$ cat src/rtl/fetch_stage.sv
// rtl/fetch_stage.sv - instruction fetch stage with 2-entry queue and branch redirect
//
// Issues one word-address read at a time to instruction memory, buffers the
// returned words in a 2-entry in-order queue and feeds a registered decode
// register. A taken branch redirects the PC, flushes the queue and the decode
// register, and toggles an epoch bit so that the response to a request issued
// before the branch is discarded when it returns.
//
// Optional build: define FETCH_STAGE_BYPASS_EN to let an accepted response go
// straight into the decode register when the queue is empty (1-cycle
// imem_valid -> validD latency instead of 2).
//
// Ports:
//   clk          in   1  rising-edge clock
//   reset        in   1  asynchronous active-low reset
//   stallD       in   1  decode holds instD/pcD this cycle
//   branch_taken in   1  decode resolved a taken branch this cycle
//   PC_branch    in  12  redirect target, valid with branch_taken
//   imem_req     out  1  fetch request valid
//   imem_addr    out 12  word address of the request
//   imem_gnt     in   1  memory accepts the request this cycle
//   imem_valid   in   1  read data returned this cycle
//   imem_rdata   in  16  instruction word
//   instD        out 16  registered instruction to decode
//   pcD          out 12  address of instD
//   validD       out  1  instD/pcD hold a live instruction

module fetch_stage (
  input  logic        clk,
  input  logic        reset,
  input  logic        stallD,
  input  logic        branch_taken,
  input  logic [11:0] PC_branch,
  output logic        imem_req,
  output logic [11:0] imem_addr,
  input  logic        imem_gnt,
  input  logic        imem_valid,
  input  logic [15:0] imem_rdata,
  output logic [15:0] instD,
  output logic [11:0] pcD,
  output logic        validD
);

  typedef enum logic [0:0] {
    IDLE = 1'b0,
    WAIT = 1'b1
  } fetchState_e;

  fetchState_e state;
  logic [11:0] pc;
  logic        epoch;
  logic        reqEpoch;
  logic [11:0] reqPc;

  // Queue entry 0 is always the head; entry 1 is only meaningful at count 2.
  logic [15:0] qInst0, qInst1;
  logic [11:0] qPc0, qPc1;
  logic [1:0]  qCount;

  logic handshake;
  logic acceptResp;
  logic bypassResp;
  logic pushQ;
  logic popQ;

  assign imem_addr = pc;

  // Only issue from IDLE (at most one outstanding), never into a full queue,
  // and never in the redirect cycle. Gating with reset keeps the request low
  // while reset is held even though the state already reads IDLE.
  assign imem_req  = reset & (state == IDLE) & (qCount != 2'd2) & ~branch_taken;
  assign handshake = imem_req & imem_gnt;

  // A response counts only if a request is outstanding, it was issued in the
  // current epoch, and no redirect is happening this very cycle.
  assign acceptResp = (state == WAIT) & imem_valid & ~branch_taken & (reqEpoch == epoch);

  assign popQ = ~branch_taken & ~stallD & (qCount != 2'd0);

`ifdef FETCH_STAGE_BYPASS_EN
  assign bypassResp = acceptResp & (qCount == 2'd0) & ~stallD;
`else
  assign bypassResp = 1'b0;
`endif

  assign pushQ = acceptResp & ~bypassResp;

  always_ff @(posedge clk or negedge reset) begin
    if (!reset) begin
      state    <= IDLE;
      pc       <= 12'h000;
      epoch    <= 1'b0;
      reqEpoch <= 1'b0;
      reqPc    <= 12'h000;
      qInst0   <= 16'h0000;
      qInst1   <= 16'h0000;
      qPc0     <= 12'h000;
      qPc1     <= 12'h000;
      qCount   <= 2'd0;
      instD    <= 16'h0000;
      pcD      <= 12'h000;
      validD   <= 1'b0;
    end else begin
      // Latency tracker: epoch-blind, so a stale response still closes WAIT.
      case (state)
        IDLE: if (handshake) state <= WAIT;
        WAIT: if (imem_valid) state <= IDLE;
        default: state <= IDLE;
      endcase

      if (handshake) begin
        reqEpoch <= epoch;
        reqPc    <= pc;
      end

      if (branch_taken) begin
        pc    <= PC_branch;
        epoch <= ~epoch;
      end else if (handshake) begin
        pc <= pc + 12'd1;
      end

      if (branch_taken) begin
        qCount <= 2'd0;
      end else begin
        case ({pushQ, popQ})
          2'b10: begin
            if (qCount == 2'd0) begin
              qInst0 <= imem_rdata;
              qPc0   <= reqPc;
            end else begin
              qInst1 <= imem_rdata;
              qPc1   <= reqPc;
            end
            qCount <= qCount + 2'd1;
          end
          2'b01: begin
            qInst0 <= qInst1;
            qPc0   <= qPc1;
            qCount <= qCount - 2'd1;
          end
          2'b11: begin
            // Simultaneous read and write: occupancy is unchanged.
            if (qCount == 2'd1) begin
              qInst0 <= imem_rdata;
              qPc0   <= reqPc;
            end else begin
              qInst0 <= qInst1;
              qPc0   <= qPc1;
              qInst1 <= imem_rdata;
              qPc1   <= reqPc;
            end
          end
          default: ;
        endcase
      end

      if (branch_taken) begin
        validD <= 1'b0;
      end else if (!stallD) begin
        if (qCount != 2'd0) begin
          instD  <= qInst0;
          pcD    <= qPc0;
          validD <= 1'b1;
        end else if (bypassResp) begin
          instD  <= imem_rdata;
          pcD    <= reqPc;
          validD <= 1'b1;
        end else begin
          validD <= 1'b0;
        end
      end
    end
  end

endmodule

$ cat config.mk
export PLATFORM = ihp-sg13g2
export DESIGN_NAME = fetch_stage
export DESIGN_NICKNAME = d
export VERILOG_FILES = /design/src/rtl/fetch_stage.sv
export SDC_FILE = /design/constraint.sdc
export NUM_CORES = 1
export LEC_CHECK = 0
export BUFFER_PORTS_ARGS = -buffer_cell sg13g2_buf_2
export CORE_UTILIZATION = 45
export DETAILED_ROUTE_END_ITERATION = 10
export PLACE_DENSITY = 0.78
export SKIP_CTS_REPAIR_TIMING = 1
export SYNTH_ARGS = -nofsm -noshare
export SYNTH_HDL_FRONTEND = slang
export SYNTH_SLANG_ARGS = --single-unit
$ cat constraint.sdc
create_clock -name clk -period 1.5 [get_ports clk]
set_input_delay 0.075 -clock clk [delete_from_list [all_inputs] [get_ports clk]]
set_output_delay 0.075 -clock clk [all_outputs]
set_load 0.05 [all_outputs]
# Yosys cells after proc, flatten, opt, wreduce, memory -nomap -nowiden
# Cells that the tools add are included.
# classes
addsub,3
n_eq_ne,10
n_mux,24
bitwise,13
n_reduce_logical,9
# ops
operator,n
two-way mux 12 bit,7
two-way mux 16 bit,5
case mux 16 bit (3 select lines),1
case mux 12 bit (3 select lines),1
case mux 16 bit (2 select lines),1
case mux 12 bit (2 select lines),1
adder 12 x 1 -> 12 bit (second input constant),1
bitwise AND 1 bit,9
inequality test 2 bit (second input constant),4
AND reduction 3 bit,2
nonzero test 2 bit,3
nonzero test 3 bit,2
two-way mux 1 bit,5
equality test 2 x 1 -> 1 bit (second input constant),2
equality test 2 bit (second input constant),2
NOT 1 bit,4
case mux 2 bit (2 select lines),1
AND reduction 4 bit,1
adder 2 x 1 -> 2 bit (second input constant),1
zero test 2 bit,1
two-way mux 2 bit,1
inequality test 2 x 1 -> 1 bit (second input constant),1
case mux 1 bit (2 select lines),1
subtractor 2 x 1 -> 2 bit (second input constant),1
equality test 1 bit,1
# totals
register_bits,114
in_bits,34
out_inout_bits,42
wordCells,72

# Longest topological paths before layout
# Gate-level depths: netlist of the first run.
# logic_depth
word_depth,7
ltp_mapped,7
ltp_nobuf,4

# Worst setup path before layout of the first run
# Ideal clock, no wire load.
# synth_path
path_type,register -> register
from,"register pc[3], in the netlist imem_addr[3]"
to,"register pc[10], in the netlist imem_addr[10]"
setup_ns,0.119
t_arrival_ns,1.066
required_ns,1.381
path_slack_ns,0.315
path_stages_with_launch,6
path_buffers,1
synth_period_minus_slack_ns,1.185
path_cell_list,dfrbpq_1 -> buf_8 -> and4_1 -> nand4_1 -> or4_1 -> nand3_1
# synth_via
elab_chain_len,3
# synth_rtl
item,line,source
start: declaration,50,logic [11:0] pc;
start signal: assignment,117,pc <= PC_branch;
start signal: assignment,120,pc <= pc + 12'd1;
adder 12 x 1 -> 12 bit,120,
two-way mux 12 bit,119,end else if (handshake) begin
two-way mux 12 bit,116,if (branch_taken) begin
# Every way passes these cells. The select of a mux whose other input is x is not followed.
# A chain may end at the register's enable or synchronous reset.

# Worst setup path in the final report of the first run
# layout_path
from,register state
to,register qInst1[5]
# layout_via
elab_chain_len,6
elab_cells_between_ends,10
classes_between,eq/ne (4); mux (1); bitwise (3); reduce/logical (2)
# layout_rtl
item,line,source
start: declaration,49,fetchState_e state;
start signal: assignment,90,state <= IDLE;
start signal: assignment,106,IDLE: if (handshake) state <= WAIT;
start signal: assignment,107,WAIT: if (imem_valid) state <= IDLE;
bitwise AND 1 bit * (3 in series),76,assign acceptResp = (state == WAIT) & imem_valid & ~branch_taken & (reqEpoch == epoch);
equality test 2 bit,126,"case ({pushQ, popQ})"
inequality test 2 bit (no source line) / nonzero test 2 bit (equally long branches),n/a,
AND reduction 4 bit (no source line),n/a,
end signal: assignment,132,qInst1 <= imem_rdata;
end signal: assignment,150,qInst1 <= imem_rdata;
end: declaration,56,"logic [15:0] qInst0, qInst1;"
# Mark *: on every way between the ends. The rest lies on a longest branch, timed or not.

==> results.py, run 1 <==
metrics = {
    "run_status": {
        "outcome": "finished, violations left",
        "violations": "fanout limit",
    },
    "pwr": {
        "p_leak_nw": 615.7,
        "power_mw": 9.542,
        "ir_drop_mv": 7.035,
        "power_density_nw_per_um2": 792.1,
    },
    "hold_path": {
        "hold_class": "input port to flop",
        "hold_start": "imem_gnt",
    },
    "sta": {
        "finalHoldViolations": 0,
        "relSlewSlack_pct": 88.01,
        "rsz0062_at_grt": "no",
        "fin_crit_ns": 1.347,
        "worstMarginPinSlew_ns": 0.3007,
        "drv_fanout": 1,
        "holdWs_ns": 0.03878,
        "skew_ns": 0.006613,
        "finalCritPeriodShare_pct": 89.80,
        "setup_violations": 0,
        "slew_violations": 0,
        "finalWorstSetupSlack_ns": 0.1530,
        "fmax_mhz": 742.4,
        "tns_ns": 0,
    },
    "clock_tree": {
        "cts_buffers": 49,
        "cts_tree": "built",
        "worstSkewPairLatency_ns": 0.36,
        "cts_htree_levels": 5,
        "path_clk_slew_ns": 0.02,
        "cts-root-buf": "buf_8",
        "clockBufferDepth": 3,
        "clock_sinks": 114,
    },
    "setup_path": {
        "crit_fanout": 8,
        "startpoint_type": "flop",
        "critPathKind": "flop to flop",
        "r2r_start": "state$_DFF_PN0_",
        "endpoint_kind": "flop",
        "setup.worst_path.start": "state$_DFF_PN0_",
        "cp.arrival_ns": 1.58,
        "required_ns": 1.73,
    },
    "routing": {
        "drtAntennaViolNets": 0,
        "dr.pass1.iters": 4,
        "routed_wl_mm": 16.26,
        "dr_total_vias": 3344,
        "drt_iter0_drc": 129,
        "drc": 0,
        "wl_per_cell_um": 29.67,
        "routed_via_density": 6.102,
    },
    "place": {
        "dp_cells": 453,
        "placed_area_um2": 9945,
        "finalWeightedCongestion": 0.5040,
        "dp_hpwl_mm": 11.49,
        "port_buffers": 75,
        "post-place-ws_ns": 0.1867,
    },
    "synthesis": {
        "netlist_area_um2": 9397,
        "synth.ff_latch_count": 114,
        "ys.flop_type": "dfrbpq_1",
        "syn_area_per_cell_um2": 25.89,
        "synth.distinct_cells": 32,
        "synth_seq_area_share_pct": 59.43,
        "postSynthCellCount": 363,
        "synth_top_cell_by_area": "dfrbpq_1",
        "ys_top_cells_by_area": "dfrbpq_1 59%, mux2_1 24%, buf_8 2.8%",
        "synth_warnings": 1,
        "synth_top_area_share_pct": 59.43,
        "synth_nets": 397,
    },
    "final_layout": {
        "diodes": 0,
        "nNetsFinal": 570,
        "post-route-util_pct": 59.82,
        "final_cell_area_um2": 12050,
        "instances_no_fill": 548,
        "drive_gt1_share_pct": 26.28,
        "areaGrowthSynthToFinish_pct": 28.21,
    },
    "floorplan": {
        "core_area_um2": 20140,
        "row_count": 37,
        "die-area_um2": 32220,
        "io_pins": 76,
        "die_height_um": 179.5,
        "nWellTaps": 0,
        "die_w_um": 179.5,
        "start_util_pct": 46.66,
    },
    "global_route": {
        "first_global_vias": 3520,
        "track_usage_pct": 6.847,
        "grt_max_degree": 17,
        "antenna_found_initial": 0,
        "overflow": 0,
        "grt_pass1_wl_mm": 24.59,
    },
    "flow_run": {
        "cap_viol_max_count": 0,
    },
}
[layer usage]
layer	wire (um)	track usage, %
Metal4	184	0
Metal2	9237	17.64
Metal5	0	0
Metal3	6838	10.49
[layout by cell type, fill, tap and decap left out, types with 4 or more instances in the layout]
| cell type | count |
|---|---|
| mux2_1 | 126 |
| dfrbpq_1 | 114 |
| buf_2 | 82 |
| buf_8 | 37 |
| dlygate4sd3_1 | 32 |
| buf_1 | 29 |
| o21ai_1 | 16 |
| buf_16 | 16 |
| inv_1 | 14 |
| nand2_1 | 13 |
| nand3_1 | 9 |
| nor2b_1 | 7 |
| xor2_1 | 7 |
| nand4_1 | 6 |
| a21oi_1 | 4 |
| or4_1 | 4 |
[flip-flops by register name (all words and copies together) (netlist names), 2 cells and up]
signal / cells
qInst1: 16
pcD: 12
qPc1: 12
qInst0: 16
qCount: 2
instD: 16
qPc0: 12
imem_addr: 12
reqPc: 12
[logic make-up (layout without fill, tap and decap cells)]
| logic type | after synthesis | after routing | share of synthesized area (%) |
|---|---|---|---|
| mux | 126 | 126 | 24.33 |
| compound gates | 21 | 21 | 2.046 |
| buf+inv | 26 | 211 | 5.484 |
| simple gates | 66 | 66 | 7.164 |
| flops | 114 | 114 | 59.43 |
| xor+xnor | 10 | 10 | 1.545 |
[worst max-delay path: stages, from the launching register on]
cell and delay (ns):
dfrbpq_1 0.21, nand3b_1 0.19, or2_1 0.22, nor2_2 0.27, buf_8 0.17, mux2_1 0.17
[where the power goes]
group	total, mW	switching [mW]	internal (mW)
combinational	0.573	0.273	0.300
clock	4.42	1.23	3.18
sequential	4.55	0.129	4.42
total	9.54	1.64	7.90
[Yosys cell counts (4+ instances only)]
| library cell | count |
|---|---|
| nor2b_1 | 7 |
| xor2_1 | 7 |
| o21ai_1 | 16 |
| or4_1 | 4 |
| buf_8 | 11 |
| a21oi_1 | 4 |
| buf_2 | 6 |
| nand2_1 | 13 |
| nand3_1 | 9 |
| mux2_1 | 126 |
| nand4_1 | 6 |
| dfrbpq_1 | 114 |
[path summary, 6_finish.rpt]
kind	end	slack, ns	cells past startpoint
setup / recovery	qInst1[5]$_DFFE_PN0P_	0.15	5
hold / removal	imem_addr[9]$_DFFE_PN0P_	0.04	4
setup reg to reg	qInst1[5]$_DFFE_PN0P_	0.15	5
hold reg to reg	pcD[2]$_DFFE_PN0P_	0.31	1
max in group asynchronous	qInst1[0]$_DFFE_PN0P_	0.34	6
min in group asynchronous	pcD[11]$_DFFE_PN0P_	0.31	2
[layout make-up]
class,instances,area (um2)
fillers,962,8092
flip-flops and latches,114,5585
multi-input cells,223,3297
repair buffers,148,1586
clock buffers,49,1504
clock inverters,14,76.20
Note: power is estimated with default switching activity, not from simulation.
==> run 2, diff against run 1 <==
--- a/config.mk
+++ b/config.mk
@@ -5,6 +5,7 @@
 export SDC_FILE = /design/constraint.sdc
 export NUM_CORES = 1
 export LEC_CHECK = 0
+export ABC_AREA = 1
 export BUFFER_PORTS_ARGS = -buffer_cell sg13g2_buf_2
 export CORE_UTILIZATION = 45
 export DETAILED_ROUTE_END_ITERATION = 10
==> constraint.sdc (replaced) <==
create_clock -name clk -period 1.7 [get_ports clk]
set_input_delay 0.085 -clock clk [delete_from_list [all_inputs] [get_ports clk]]
set_output_delay 0.085 -clock clk [all_outputs]
set_load 0.05 [all_outputs]
==> results.py, run 2 <==
metrics = {
    "sta": {
        "finalCritPeriodShare_pct": 85.40,
        "tns_ns": 0,
        "fmax_mhz": 688.8,
        "finalWorstSetupSlack_ns": 0.2482,
        "finalHoldViolations": 0,
        "holdWs_ns": 0.2709,
        "skew_ns": 0.007133,
        "fin_crit_ns": 1.452,
        "slew_violations": 0,
        "worstMarginPinSlew_ns": 0.2494,
        "rsz0062_at_grt": "no",
        "setup_violations": 0,
        "relSlewSlack_pct": 90.05,
        "drv_fanout": 1,
    },
    "final_layout": {
        "reg_top3": "instD (16), qInst0 (16), qInst1 (16)",
        "mostFrequentLayoutCells": "114 x dfrbpq_1, 92 x nand2_1, 76 x buf_2, 62 x inv_1, 60 x o21ai_1",
        "instances_no_fill": 682,
        "nNetsFinal": 704,
        "final_common_cell": "dfrbpq_1",
        "areaGrowthSynthToFinish_pct": 32.32,
        "diodes": 0,
        "drive_gt1_share_pct": 19.79,
    },
    "setup_path": {
        "required_ns": 1.93,
        "startpoint_type": "flop",
        "crit_fanout": 8,
        "critPathKind": "flop to flop",
        "endpoint_kind": "flop",
        "cp.arrival_ns": 1.68,
    },
    "routing": {
        "routed_wl_mm": 17.83,
        "drtAntennaViolNets": 0,
        "dr.pass1.iters": 6,
        "drc": 0,
        "drt_iter0_drc": 267,
        "wl_metal3_mm": 7.382,
        "routed_via_density": 6.062,
        "routed-wl-metal4_um": 657,
        "wl_per_cell_um": 26.14,
        "wl_metal2_mm": 9.785,
        "dr_total_vias": 4134,
    },
    "synthesis": {
        "synth_warnings": 1,
        "synth.ff_latch_count": 114,
        "synth_top_area_share_pct": 62.27,
        "netlist_area_um2": 8970,
        "syn_area_per_cell_um2": 18.57,
        "netlist_top_cells_count": "114 x dfrbpq_1, 92 x nand2_1, 60 x o21ai_1",
        "postSynthCellCount": 483,
        "ys.flop_type": "dfrbpq_1",
        "synth_nets": 517,
        "ys_top_cells_by_area": "dfrbpq_1 62%, nand2_1 7.4%, o21ai_1 6.1%",
        "synth.distinct_cells": 28,
        "synth_seq_area_share_pct": 62.27,
        "yosysMostFrequentCell": "dfrbpq_1",
        "synth_top_cell_by_area": "dfrbpq_1",
    },
    "clock_tree": {
        "cts_tree": "built",
        "worstSkewPairLatency_ns": 0.36,
        "cts_htree_levels": 5,
        "path_clk_slew_ns": 0.02,
        "clock_sinks": 114,
        "cts-root-buf": "buf_8",
        "clockBufferDepth": 3,
        "cts_buffers": 49,
    },
    "floorplan": {
        "row_count": 36,
        "die-area_um2": 31040,
        "start_util_pct": 46.87,
        "die_w_um": 176.2,
        "core_area_um2": 19140,
        "io_pins": 76,
        "die_height_um": 176.2,
        "nWellTaps": 0,
    },
    "pwr": {
        "p_leak_nw": 569.2,
        "ir_drop_mv": 11.20,
        "power_density_nw_per_um2": 950.9,
    },
    "place": {
        "post-place-ws_ns": 0.2989,
        "port_buffers": 75,
        "finalWeightedCongestion": 0.5040,
        "dp_hpwl_mm": 12.25,
        "dp_cells": 585,
    },
    "global_route": {
        "first_global_vias": 4112,
        "antenna_found_initial": 0,
        "track_usage_pct": 7.662,
        "overflow": 0,
        "grt_max_degree": 17,
        "grt_pass1_wl_mm": 27.14,
    },
    "hold_path": {
        "hold_class": "input port to flop",
    },
    "run_status": {
        "violations": "fanout limit",
        "outcome": "finished, violations left",
    },
    "flow_run": {
        "cap_viol_max_count": 0,
    },
}
-- run 2: per-layer routing --
layer   global-route usage, %  share of wire [%]
Metal5                      0                  0
Metal2                  19.69                 55
Metal4                 0.2477                3.7
Metal3                  11.64                 41
-- run 2: path summary, 6_finish.rpt --
path | from | end | slack (ns) | depth (start not counted)
worst max-delay path | qCount[0]$_DFFE_PN0P_ | qPc0[2]$_DFFE_PN0P_ | 0.25 | 9
worst min-delay path | PC_branch[11] | imem_addr[11]$_DFFE_PN0P_ | 0.27 | 4
worst max register to register | qCount[0]$_DFFE_PN0P_ | qPc0[2]$_DFFE_PN0P_ | 0.25 | 9
worst min register to register | pcD[4]$_DFFE_PN0P_ | pcD[4]$_DFFE_PN0P_ | 0.29 | 2
max in group asynchronous | reset | validD$_DFFE_PN0P_ | 0.39 | 6
min in group asynchronous | reset | qInst0[12]$_DFFE_PN0P_ | 0.34 | 2
-- run 2: power by group --
part,internal [mW],switching (mW)
Clock,2.81,1.10
Sequential,5.07,0.345
Combinational,0.683,1.28
-- run 2: cell type report --
type	instances	area (um2)
fillers	882	7268
flip-flops and latches	114	5585
multi-input cells	291	2785
repair buffers	162	1622
clock buffers	49	1504
inverters	52	297.6
clock inverters	14	76.20
-- run 2: cell families after synthesis --
logic type	count (synthesis)	share of synthesized area, %
AOI/OAI and AO/OA	125	13.34
xor gates and xnor gates	4	0.6473
buffers and inverters	78	6.696
DFF	114	62.27
muxes	25	5.057
and+or+nand+nor	137	12.00
-- run 2: worst max-delay path, stage by stage, from the launching register on --
cell,delay (ns)
dfrbpq_1,0.18
inv_1,0.07
nand2_1,0.10
nand2_1,0.18
nand2_2,0.15
inv_2,0.12
buf_1,0.18
buf_1,0.19
a21oi_1,0.06
a22oi_1,0.08
-- run 2: metrics by stage --
stage,total power [mW],instance area (um2),utilization (%)
floorplan,6.687,8970,-
global placement,7.248,9734,50.86
detailed placement,7.325,9734,50.86
CTS,11.27,11310,59.12
global route,11.73,11870,62.02
finish,11.29,11870,62.02
